<file path="config.mk">
export PLATFORM = asap7
export DESIGN_NAME = gate_unit_flat
export DESIGN_NICKNAME = d
export VERILOG_FILES = /design/src/rtl/gate_unit_if.sv /design/src/rtl/gate_unit.sv /design/src/flat_wrapper.sv
export SDC_FILE = /design/constraint.sdc
export NUM_CORES = 1
export LEC_CHECK = 0
export BUFFER_PORTS_ARGS = -buffer_cell BUFx4_ASAP7_75t_R
export CORE_MARGIN = 0.5
export CORE_UTILIZATION = 30
export CORNER = TC
export CTS_CLUSTER_DIAMETER = 5
export DETAILED_ROUTE_END_ITERATION = 6
export PLACE_DENSITY = 0.62
export REMOVE_ABC_BUFFERS = 1
export SYNTH_ARGS = -nofsm -noshare
export SYNTH_HDL_FRONTEND = slang
export SYNTH_SLANG_ARGS = --single-unit
</file>
<file path="constraint.sdc">
# times in ps, capacitances in fF
create_clock -name clk -period 643 [get_ports clk]
set_clock_uncertainty 10 [all_clocks]
set_input_delay 160.75 -clock clk [delete_from_list [all_inputs] [get_ports clk]]
set_output_delay 160.75 -clock clk [all_outputs]
set_load 5 [all_outputs]
</file>
<file path="src/rtl/gate_unit_if.sv">
// Handshake bundle for gate_unit: operand/op input side and result output side.
// GATE_UNIT_REDUCE_EN adds the red_and/red_or/red_xor result-reduction signals.
interface gate_unit_if #(
  parameter int WIDTH = 8
);
  logic [WIDTH-1:0] a;
  logic [WIDTH-1:0] b;
  logic [2:0]       op;
  logic             in_valid;
  logic             in_ready;
  logic [WIDTH-1:0] y;
  logic [2:0]       y_op;
  logic             out_valid;
  logic             out_ready;
`ifdef GATE_UNIT_REDUCE_EN
  logic             red_and;
  logic             red_or;
  logic             red_xor;
`endif

  modport master (
    output a, b, op, in_valid, out_ready,
    input  in_ready, y, y_op, out_valid
`ifdef GATE_UNIT_REDUCE_EN
    , input red_and, red_or, red_xor
`endif
  );

  modport slave (
    input  a, b, op, in_valid, out_ready,
    output in_ready, y, y_op, out_valid
`ifdef GATE_UNIT_REDUCE_EN
    , output red_and, red_or, red_xor
`endif
  );
endinterface

</file>
<file path="src/rtl/gate_unit.sv">
// Selectable bitwise logic function of a/b into a registered 2-entry FIFO with a pop counter.
// Latency 1 cycle into an empty buffer; in_ready/out_valid come from registered occupancy only. Optional: GATE_UNIT_REDUCE_EN.
module gate_unit #(
  parameter int WIDTH = 8,
  parameter int CNT_W = 16
) (
  input  logic             clk,
  input  logic             rst,
  gate_unit_if.slave       bus,
  output logic [CNT_W-1:0] out_cnt
);

  typedef struct packed {
    logic [WIDTH-1:0] res;
    logic [2:0]       op;
`ifdef GATE_UNIT_REDUCE_EN
    logic             r_and;
    logic             r_or;
    logic             r_xor;
`endif
  } entry_t;

  entry_t           head_q, head_d;
  entry_t           tail_q, tail_d;
  entry_t           new_e;
  logic [1:0]       count_q, count_d;
  logic [CNT_W-1:0] cnt_q, cnt_d;
  logic [WIDTH-1:0] res;
  logic             push;
  logic             pop;

  always_comb begin
    res = bus.a;
    case (bus.op)
      3'd0:    res = bus.a & bus.b;
      3'd1:    res = bus.a | bus.b;
      3'd2:    res = bus.a ^ bus.b;
      3'd3:    res = ~(bus.a & bus.b);
      3'd4:    res = ~(bus.a | bus.b);
      3'd5:    res = ~(bus.a ^ bus.b);
      3'd6:    res = bus.a & ~bus.b;
      default: res = bus.a;
    endcase
  end

  always_comb begin
    new_e     = '0;
    new_e.res = res;
    new_e.op  = bus.op;
`ifdef GATE_UNIT_REDUCE_EN
    new_e.r_and = &res;
    new_e.r_or  = |res;
    new_e.r_xor = ^res;
`endif
  end

  assign bus.in_ready  = (count_q != 2'd2);
  assign bus.out_valid = (count_q != 2'd0);
  assign push          = bus.in_valid & bus.in_ready;
  assign pop           = bus.out_valid & bus.out_ready;

  // head always holds the oldest entry; when the buffer drains it keeps the last value shown
  always_comb begin
    head_d  = head_q;
    tail_d  = tail_q;
    count_d = count_q;
    cnt_d   = cnt_q;
    if (pop) cnt_d = cnt_q + 1'b1;
    case ({push, pop})
      2'b10: begin
        if (count_q == 2'd0) head_d = new_e;
        else                 tail_d = new_e;
        count_d = count_q + 2'd1;
      end
      2'b01: begin
        if (count_q == 2'd2) head_d = tail_q;
        count_d = count_q - 2'd1;
      end
      // both at once only happens with one entry held: the newcomer replaces the head
      2'b11:   head_d = new_e;
      default: ;
    endcase
  end

  always_ff @(posedge clk) begin
    if (rst) begin
      head_q  <= '0;
      tail_q  <= '0;
      count_q <= 2'd0;
      cnt_q   <= '0;
    end else begin
      head_q  <= head_d;
      tail_q  <= tail_d;
      count_q <= count_d;
      cnt_q   <= cnt_d;
    end
  end

  assign bus.y    = head_q.res;
  assign bus.y_op = head_q.op;
  assign out_cnt  = cnt_q;
`ifdef GATE_UNIT_REDUCE_EN
  assign bus.red_and = head_q.r_and;
  assign bus.red_or  = head_q.r_or;
  assign bus.red_xor = head_q.r_xor;
`endif

endmodule
</file>
<file path="src/flat_wrapper.sv">
// flat-port wrapper written by rule: the top's interface ports become plain ports
module gate_unit_flat 
#(
  parameter int WIDTH = 8,
  parameter int CNT_W = 16
)
  (clk, rst, out_cnt, bus_a, bus_b, bus_op, bus_in_valid, bus_out_ready, bus_in_ready, bus_y, bus_y_op, bus_out_valid);
  gate_unit_if #(.WIDTH(WIDTH)) bus_i ();
  input  logic clk;
  input  logic rst;
  output logic [CNT_W-1:0] out_cnt;
  input wire logic [$bits(bus_i.a)-1:0] bus_a;
  input wire logic [$bits(bus_i.b)-1:0] bus_b;
  input wire logic [$bits(bus_i.op)-1:0] bus_op;
  input wire logic [$bits(bus_i.in_valid)-1:0] bus_in_valid;
  input wire logic [$bits(bus_i.out_ready)-1:0] bus_out_ready;
  output wire logic [$bits(bus_i.in_ready)-1:0] bus_in_ready;
  output wire logic [$bits(bus_i.y)-1:0] bus_y;
  output wire logic [$bits(bus_i.y_op)-1:0] bus_y_op;
  output wire logic [$bits(bus_i.out_valid)-1:0] bus_out_valid;
  assign bus_i.a = bus_a;
  assign bus_i.b = bus_b;
  assign bus_i.op = bus_op;
  assign bus_i.in_valid = bus_in_valid;
  assign bus_i.out_ready = bus_out_ready;
  assign bus_in_ready = bus_i.in_ready;
  assign bus_y = bus_i.y;
  assign bus_y_op = bus_i.y_op;
  assign bus_out_valid = bus_i.out_valid;
  gate_unit #(.WIDTH(WIDTH), .CNT_W(CNT_W)) u_core (.clk(clk), .rst(rst), .bus(bus_i), .out_cnt(out_cnt));
endmodule
</file>
==> flow_metrics.env, run 1 <==
export IMPL_status="complete, no violations"
export IMPL_p_per_area_mw_per_mm2=4160
export IMPL_cts_hold_buf=0
export IMPL_cts_setup_buffers=0
export IMPL_firstDrtPassIters=3
export IMPL_syn_cell_area_um2=37.1
export IMPL_critPathArrivalTime_ps=431
export IMPL_ir_drop_uv=1760
export IMPL_crit_path_max_incr_delay_ps=88
export IMPL_hold_viol=0
export IMPL_placementRows=41
export IMPL_relSlewSlack_pct=18.3
export IMPL_dieArea_um2=147
export IMPL_hold_ws_ps=52.8
export IMPL_grt_overflow=0
export IMPL_drt_antenna_violating_nets=0
export IMPL_cp_start_kind="input port"
export IMPL_fmax_mhz=2570
export IMPL_viasPerCell=6.41
export IMPL_wl_per_cell_um=1.60
export IMPL_yosysWarnings=1
export IMPL_wl_m3_um=310
export IMPL_worstHoldStart="u_core.out_cnt[11]"
export IMPL_timing_final_ws_setup_ps=253
export IMPL_vias=2833
export IMPL_synth_cell_types=26
export IMPL_cts_sinks=40
export IMPL_num_io_pins=52
export IMPL_power_leakage_nw=41.2
export IMPL_cts_resized=0
export IMPL_initial_core_util_pct=30.3
export IMPL_grt_max_degree=39
export IMPL_place_hpwl_um=490
export IMPL_min_period_over_period_pct=60.6
export IMPL_reg2reg_depth=5
export IMPL_drive_above_1_share_pct=41.1
export IMPL_chipHeight_um=12.1
export IMPL_ys_seq_area_share_pct=31.4
export IMPL_ys_seq_elements=40
export IMPL_critPathKind="input port to flip-flop"
export IMPL_power_total_mw=0.183
export IMPL_drv_cap=0
export IMPL_drcViolationCount=0
export IMPL_path_clk_slew_ps=23
export IMPL_fill_cells=603
export IMPL_layout_min_cycle_time_ps=390
export IMPL_rsz0062_at_grt="no"
export IMPL_cts_max_path_buffers=2
export IMPL_syn_area_per_cell_um2=0.115
export IMPL_crit_start="bus_in_valid"
export IMPL_final_util_pct=35.8
export IMPL_dieWidth_um=12.1
export IMPL_min_path_cells=1
export IMPL_postRouteWirelength_um=705
export IMPL_wl_m4_um=54
export IMPL_synth_cells=323
export IMPL_cts_inserted_buffers=5
export IMPL_portBuffers=51
export IMPL_wl_m2_um=329
export IMPL_cts_tree="built"
export IMPL_setup_viol=0
export IMPL_htreeDepth=2
export IMPL_finalMaxSlewViolations=0
export IMPL_rrSetupSlack_ps=319
export IMPL_place_gp_congestion=0.504
export IMPL_crit_path_end_kind="flip-flop"
export IMPL_rr_startpoint="u_core.count_q[1]"
export IMPL_crit_path_cell_trace="BUFx4, AND2x2, AO21x1, AO22x1, OA211x2, OA21x2"
export IMPL_critical_path_slowest_cell="AO22x1"
export IMPL_grt_usage_pct=5.82
export IMPL_synthToLayoutAreaGrowth_pct=18.3
export IMPL_worst_pin_slew_ps=261
export IMPL_antennaDiodeCount=0
export IMPL_hold_end="u_core.out_cnt[11]"
export IMPL_finalSetupTns_ps=0
export IMPL_pre_cts_slack_ps=196
export IMPL_grt_pass1_wl_um=1150
export IMPL_hold_class="flip-flop to flip-flop"
export IMPL_nets=382
export IMPL_critPathRequiredTime_ps=684
export IMPL_clkLatencyLatePin_ps=56
export IMPL_coreArea_um2=123
export IMPL_grt_pass1_vias=2529
export IMPL_r2r_end="u_core.bus.y_op[0]"
export IMPL_drt_iter0_markers=41
export IMPL_cp_max_fo=19
export IMPL_clock_root_buffer="BUFx4"
==> Yosys cell counts <==
cell	n	area [µm²]
XNOR2x1	2	0.350
OAI21x1	11	1.28
DFFHQNx1	40	11.7
OR3x1	17	1.49
BUFx6f	2	0.292
BUFx4f	1	0.117
BUFx3	3	0.262
AOI21x1	2	0.233
AND2x4	2	0.292
OA211x2	32	3.73
OA21x2	36	3.67
NAND2x1	19	1.66
AO21x1	20	1.75
OR2x2	3	0.262
NOR2x1	9	0.787
AOI211x1	1	0.175
BUFx2	16	1.17
AND3x1	17	1.49
XNOR2x2	5	0.802
INVx2	1	0.0583
AOI22x1	1	0.146
INVx1	50	2.19
AND2x2	10	0.875
OR4x1	21	2.14
AO22x1	1	0.131
OR5x1	1	0.117
==> cells in the final DEF, fill, tap and decap left out <==
| cell type | instances |
|---|---|
| AO21x1 | 20 |
| OR5x1 | 1 |
| OA211x2 | 32 |
| BUFx4f | 1 |
| OR2x2 | 3 |
| OA21x2 | 36 |
| OAI21x1 | 11 |
| AOI21x1 | 2 |
| BUFx10 | 2 |
| DFFHQNx1 | 40 |
| AO22x1 | 1 |
| NOR2x1 | 9 |
| OR4x1 | 21 |
| AOI211x1 | 1 |
| NAND2x1 | 19 |
| XNOR2x2 | 5 |
| XNOR2x1 | 2 |
| INVx1 | 50 |
| OR3x1 | 17 |
| INVx2 | 1 |
| BUFx4 | 56 |
| AOI22x1 | 1 |
| AND2x2 | 10 |
| AND2x4 | 2 |
| AND3x1 | 17 |
==> layer usage <==
layer	track usage (%)	share of wire, %
M5	1.08	1.6
M7	0	0
M2	15.3	47
M6	0	0
M3	10.5	44
M4	1.78	7.7
==> cell families (layout without fill, tap and decap cells) <==
kind of cell | after synthesis | count (layout) | synth area share [%]
and+or+nand+nor | 99 | 99 | 24.5
xor gates and xnor gates | 7 | 7 | 3.10
DFF | 40 | 40 | 31.4
buffers and inverters | 73 | 110 | 11.0
AOI/OAI and AO/OA | 104 | 104 | 30.0
==> area by class of cell <==
class                           count  area (µm²)  area share, %
Multi-Input combinational cell    210        21.4           48.7
Sequential cell                    40        11.7           26.6
Timing Repair Buffer               51        5.21           11.8
Tap cell                           82        2.39           5.44
Inverter                           51        2.25           5.11
Clock buffer                        8        1.04           2.36
==> worst max path at each step <==
| stage | end |
|---|---|
| after global routing | bus_out_valid |
| after detailed placement | u_core.bus.y_op[0] |
| after CTS | bus_out_valid |
| final | u_core.bus.y_op[0] |
| after global placement | u_core.bus.y_op[0] |
| after floorplan | u_core.bus.y_op[0] |
==> stage by stage <==
stage	std cells	cell area, µm²
finish	442	43.9
detailed placement	434	42.9
CTS	442	43.9
global placement	434	42.9
floorplan	301	35.3
global route	442	43.9
==> flip-flops by register name (all words and copies together) (netlist names) <==
register / cells
u_core.bus.y: 8
u_core.bus.y_op: 3
u_core.count_q: 2
u_core.out_cnt: 16
u_core.tail_q: 11
==> worst max-delay path, delay by kind of cell <==
family / cells / cell delay (ps)
buffers and inverters: 1 / 27
AND/OR/NAND/NOR: 1 / 22
AO/OA/AOI/OAI: 4 / 218
==> power by group <==
part / switching [mW] / total (mW) / internal (mW) / leakage, nW
logic: 0.0243 / 0.0484 / 0.0240 / 31.0
clock network: 0.0243 / 0.0542 / 0.0299 / 1.35
registers: 0.00189 / 0.0800 / 0.0781 / 8.87
total: 0.0505 / 0.183 / 0.132 / 41.2
No activity file was read; power rests on OpenSTA's default activity.
==> inputs of run 2 (changes only) <==
Clock period 643 ps to 390 ps, I/O delays scaled along.
==> flow_metrics.env, run 2 (synthesis gave the netlist of run 1 again) <==
export IMPL_status="complete, no violations"
export IMPL_grt_usage_pct=6.10
export IMPL_nets=390
export IMPL_hold_viol=0
export IMPL_relSlewSlack_pct=56.2
export IMPL_coreArea_um2=123
export IMPL_cts_max_path_buffers=2
export IMPL_clock_root_buffer="BUFx4"
export IMPL_grt_pass1_wl_um=1200
export IMPL_critPathRequiredTime_ps=283
export IMPL_critPathKind="flip-flop to output pin"
export IMPL_drv_cap=0
export IMPL_placementRows=41
export IMPL_cts_hold_buf=0
export IMPL_cts_tree="built"
export IMPL_p_per_area_mw_per_mm2=6510
export IMPL_wl_m3_um=343
export IMPL_cts_resized=0
export IMPL_finalMaxSlewViolations=0
export IMPL_firstDrtPassIters=2
export IMPL_dieWidth_um=12.1
export IMPL_hold_class="input port to flip-flop"
export IMPL_cts_inserted_buffers=5
export IMPL_crit_path_cell_trace="AND2x4, INVx2, BUFx4"
export IMPL_htreeDepth=2
export IMPL_most_common_layout_cells="56 x BUFx4, 50 x INVx1, 40 x DFFHQNx1"
export IMPL_min_period_over_period_pct=83.2
export IMPL_cts_setup_buffers=0
export IMPL_critPathArrivalTime_ps=217
export IMPL_synthToLayoutAreaGrowth_pct=19.8
export IMPL_crit_path_max_incr_delay_ps=84
export IMPL_drcViolationCount=0
export IMPL_path_clk_slew_ps=23
export IMPL_fmax_mhz=3080
export IMPL_power_leakage_nw=41.9
export IMPL_seq_power_share_pct=45.6
export IMPL_drive_above_1_share_pct=42.2
export IMPL_place_gp_congestion=0.501
export IMPL_crit_path_end_kind="output pin"
export IMPL_finalSetupTns_ps=0
export IMPL_portBuffers=51
export IMPL_cp_max_fo=9
export IMPL_vias=2928
export IMPL_p_int_mw=0.206
export IMPL_antennaDiodeCount=0
export IMPL_p_switching_mw=0.0833
export IMPL_swShare_pct=28.8
export IMPL_initial_core_util_pct=30.3
export IMPL_rsz0062_at_grt="no"
export IMPL_largest_reg_flops=16
export IMPL_ir_drop_uv=2610
export IMPL_combPwrFrac_pct=28.2
export IMPL_cp_start_kind="flip-flop"
export IMPL_p_clk_share_pct=26.3
export IMPL_critical_path_slowest_cell="DFFHQNx1"
export IMPL_setup_viol=0
export IMPL_wl_m4_um=62
export IMPL_layout_min_cycle_time_ps=325
export IMPL_postRouteWirelength_um=723
export IMPL_worst_pin_slew_ps=140
export IMPL_rrSetupSlack_ps=73
export IMPL_dieArea_um2=147
export IMPL_grt_max_degree=25
export IMPL_drt_iter0_markers=63
export IMPL_fin_cells=449
export IMPL_wl_m2_um=306
export IMPL_final_common_cell="BUFx4"
export IMPL_grt_pass1_vias=2704
export IMPL_place_hpwl_um=535
export IMPL_grt_overflow=0
export IMPL_final_util_pct=36.3
export IMPL_viasPerCell=6.52
export IMPL_clkLatencyLatePin_ps=56
export IMPL_cts_sinks=40
export IMPL_dpl_cell_count=442
export IMPL_drt_antenna_violating_nets=0
export IMPL_num_io_pins=52
export IMPL_chipHeight_um=12.1
export IMPL_wl_per_cell_um=1.61
run 2: through the flow:
step                      cell area, µm²  power [mW]  hold WS [ps]  setup WS (ps)
after detailed placement            43.7       0.219          52.2           53.4
after CTS                           44.5       0.292          45.0           63.8
after global placement              43.7       0.218          51.2           56.8
after global routing                44.5       0.299          43.1           55.1
final                               44.5       0.289          46.3           65.4
after floorplan                     35.3       0.192          48.8           62.4
run 2: layout make-up:
class / instances / area, µm²
repair buffers: 59 / 6.02
fillers: 635 / 78.0
flip-flops and latches: 40 / 11.7
inverters: 51 / 2.25
well taps: 82 / 2.39
multi-input cells: 210 / 21.4
clock buffers: 7 / 0.787
run 2: critical path, delay by kind of cell, from the launching register on:
kind          cells  cell delay, ps
simple gates      1              33
buf+inv           2              43
flops             1              84
run 2: path summary, 6_finish.rpt:
| path | from | end | depth (start not counted) |
|---|---|---|---|
| worst max register to register | u_core.count_q[0] | u_core.bus.y[3] | 6 |
| worst min-delay path | rst | u_core.count_q[0] | 2 |
| worst max-delay path | u_core.count_q[0] | bus_out_valid | 3 |
| worst min register to register | u_core.out_cnt[11] | u_core.out_cnt[11] | 1 |
run 2: power by group through the flow:
stage | combinational [mW] | clock, mW | sequential (mW)
4_1_cts | 0.0822 | 0.0776 | 0.132
2_1_floorplan | 0.0553 | 0 | 0.137
3_5_place_dp | 0.0819 | 0 | 0.137
3_3_place_gp | 0.0814 | 0 | 0.137
6_report | 0.0815 | 0.0760 | 0.132
5_1_grt | 0.0856 | 0.0815 | 0.132
run 2: routing by layer:
| layer | part of all wire, % | GRT usage (%) |
|---|---|---|
| M5 | 1.7 | 1.28 |
| M3 | 47 | 11.8 |
| M6 | 0 | 0 |
| M2 | 42 | 14.7 |
| M7 | 0 | 0 |
| M4 | 8.6 | 1.99 |
==> inputs of run 3 (changes only) <==
Clock period 390 ps to 320 ps, I/O delays scaled along.
==> flow_metrics.env, run 3 (synthesis gave the netlist of run 1 again) <==
export IMPL_timing_final_ws_setup_ps=28.5
export IMPL_critPathRequiredTime_ps=230
export IMPL_cts_inserted_buffers=5
export IMPL_p_clk_share_pct=32.7
export IMPL_finalMaxSlewViolations=0
export IMPL_layout_min_cycle_time_ps=292
export IMPL_wl_m3_um=334
export IMPL_worstHoldStart="rst"
export IMPL_drt_iter0_markers=62
export IMPL_p_per_area_mw_per_mm2=8560
export IMPL_finalSetupTns_ps=0
export IMPL_cts_max_path_buffers=2
export IMPL_rr_startpoint="u_core.out_cnt[2]"
export IMPL_drive_above_1_share_pct=43.2
export IMPL_grt_max_degree=21
export IMPL_grt_pass1_vias=2594
export IMPL_swShare_pct=27.5
export IMPL_chipHeight_um=12.1
export IMPL_worst_pin_slew_ps=110
export IMPL_drv_cap=0
export IMPL_clock_root_buffer="BUFx4"
export IMPL_place_hpwl_um=528
export IMPL_cp_max_fo=8
export IMPL_critPathArrivalTime_ps=202
export IMPL_crit_start="u_core.count_q[0]"
export IMPL_drt_antenna_violating_nets=0
export IMPL_firstDrtPassIters=4
export IMPL_grt_pass1_wl_um=1160
export IMPL_portBuffers=51
export IMPL_cp_start_kind="flip-flop"
export IMPL_cts_setup_buffers=0
export IMPL_cts_hold_buf=0
export IMPL_critPathKind="flip-flop to output pin"
export IMPL_setup_viol=0
export IMPL_pre_cts_slack_ps=9.75
export IMPL_ir_drop_uv=3960
export IMPL_nets=395
export IMPL_dieArea_um2=147
export IMPL_num_io_pins=52
export IMPL_cts_sinks=40
export IMPL_place_gp_congestion=0.507
export IMPL_coreArea_um2=123
export IMPL_min_period_over_period_pct=91.1
export IMPL_hold_class="input port to flip-flop"
export IMPL_htreeDepth=2
export IMPL_hold_viol=0
export IMPL_antennaDiodeCount=0
export IMPL_wl_m4_um=64
export IMPL_cts_tree="built"
export IMPL_drcViolationCount=0
export IMPL_combPwrFrac_pct=26.0
export IMPL_largest_reg_flops=16
export IMPL_final_common_cell="BUFx4"
export IMPL_viasPerCell=6.47
export IMPL_wl_per_cell_um=1.58
export IMPL_fill_cells=623
export IMPL_vias=2945
export IMPL_crit_path_end_kind="output pin"
export IMPL_clkLatencyLatePin_ps=57
export IMPL_wl_m2_um=307
export IMPL_synthToLayoutAreaGrowth_pct=22.0
export IMPL_fmax_mhz=3430
export IMPL_power_leakage_nw=43.3
export IMPL_most_common_layout_cells="56 x BUFx4, 50 x INVx1, 40 x DFFHQNx1"
export IMPL_postRouteWirelength_um=719
export IMPL_dieWidth_um=12.1
export IMPL_grt_overflow=0
export IMPL_p_int_mw=0.281
export IMPL_status="complete, no violations"
export IMPL_rsz0062_at_grt="no"
export IMPL_initial_core_util_pct=30.3
export IMPL_placementRows=41
export IMPL_power_total_mw=0.388
export IMPL_grt_usage_pct=5.90
export IMPL_seq_power_share_pct=41.3
export IMPL_relSlewSlack_pct=65.6
export IMPL_cts_resized=0
export IMPL_path_clk_slew_ps=26
export IMPL_p_switching_mw=0.107
==> run 3: cell count changes in the layout (fill, tap and decap cells not counted), sizes merged <==
cell,previous run,this run
INV,51,52
BUF,66,71
==> run 3: routing by layer <==
metal | up-vias | GRT usage (%) | part of all wire (%)
M7 | - | 0 | 0
M6 | 0 | 0 | 0
M5 | 0 | 1.30 | 1.8
M4 | 19 | 2.05 | 8.9
M3 | 133 | 11.3 | 46
M2 | 1584 | 14.2 | 43
M1 | 1209 | - | -
==> run 3: path summary, 6_finish.rpt <==
kind | slack [ps] | cells after the start | endpoint
worst min register to register | 51 | 1 | u_core.out_cnt[11]
worst min-delay path | 28 | 2 | u_core.count_q[0]
worst max register to register | 36 | 5 | u_core.out_cnt[15]
worst max-delay path | 28 | 3 | bus_in_ready
==> run 3: per-stage QoR <==
stage                     util (%)  cells  hold WS (ps)  area, µm²
final                         37.0    455          27.7       45.3
after global placement        36.0    447          51.7       44.1
after floorplan                  -    301          48.8       35.3
after CTS                     37.0    455          26.6       45.3
after detailed placement      36.0    447          52.0       44.1
after global routing          37.0    455          25.9       45.3
==> run 3: critical path, stage by stage (launching register included) <==
cell      delay [ps]
DFFHQNx1          59
BUFx3             30
NAND2x1           19
BUFx4             34
==> run 3: power by group through the flow <==
stage,clock network (mW),logic [mW],registers [mW]
final,0.127,0.101,0.160
after global routing,0.132,0.106,0.160
after CTS,0.128,0.102,0.160
after detailed placement,0,0.101,0.166
after global placement,0,0.101,0.166
after floorplan,0,0.0674,0.167
==> run 3: layout make-up <==
cell class | instances | area [µm²] | area share, %
Sequential cell | 40 | 11.7 | 25.7
Clock buffer | 7 | 1.15 | 2.54
Clock inverter | 1 | 0.0729 | 0.161
Multi-Input combinational cell | 210 | 21.4 | 47.2
Timing Repair Buffer | 64 | 6.40 | 14.1
Inverter | 51 | 2.25 | 4.95
Tap cell | 82 | 2.39 | 5.28
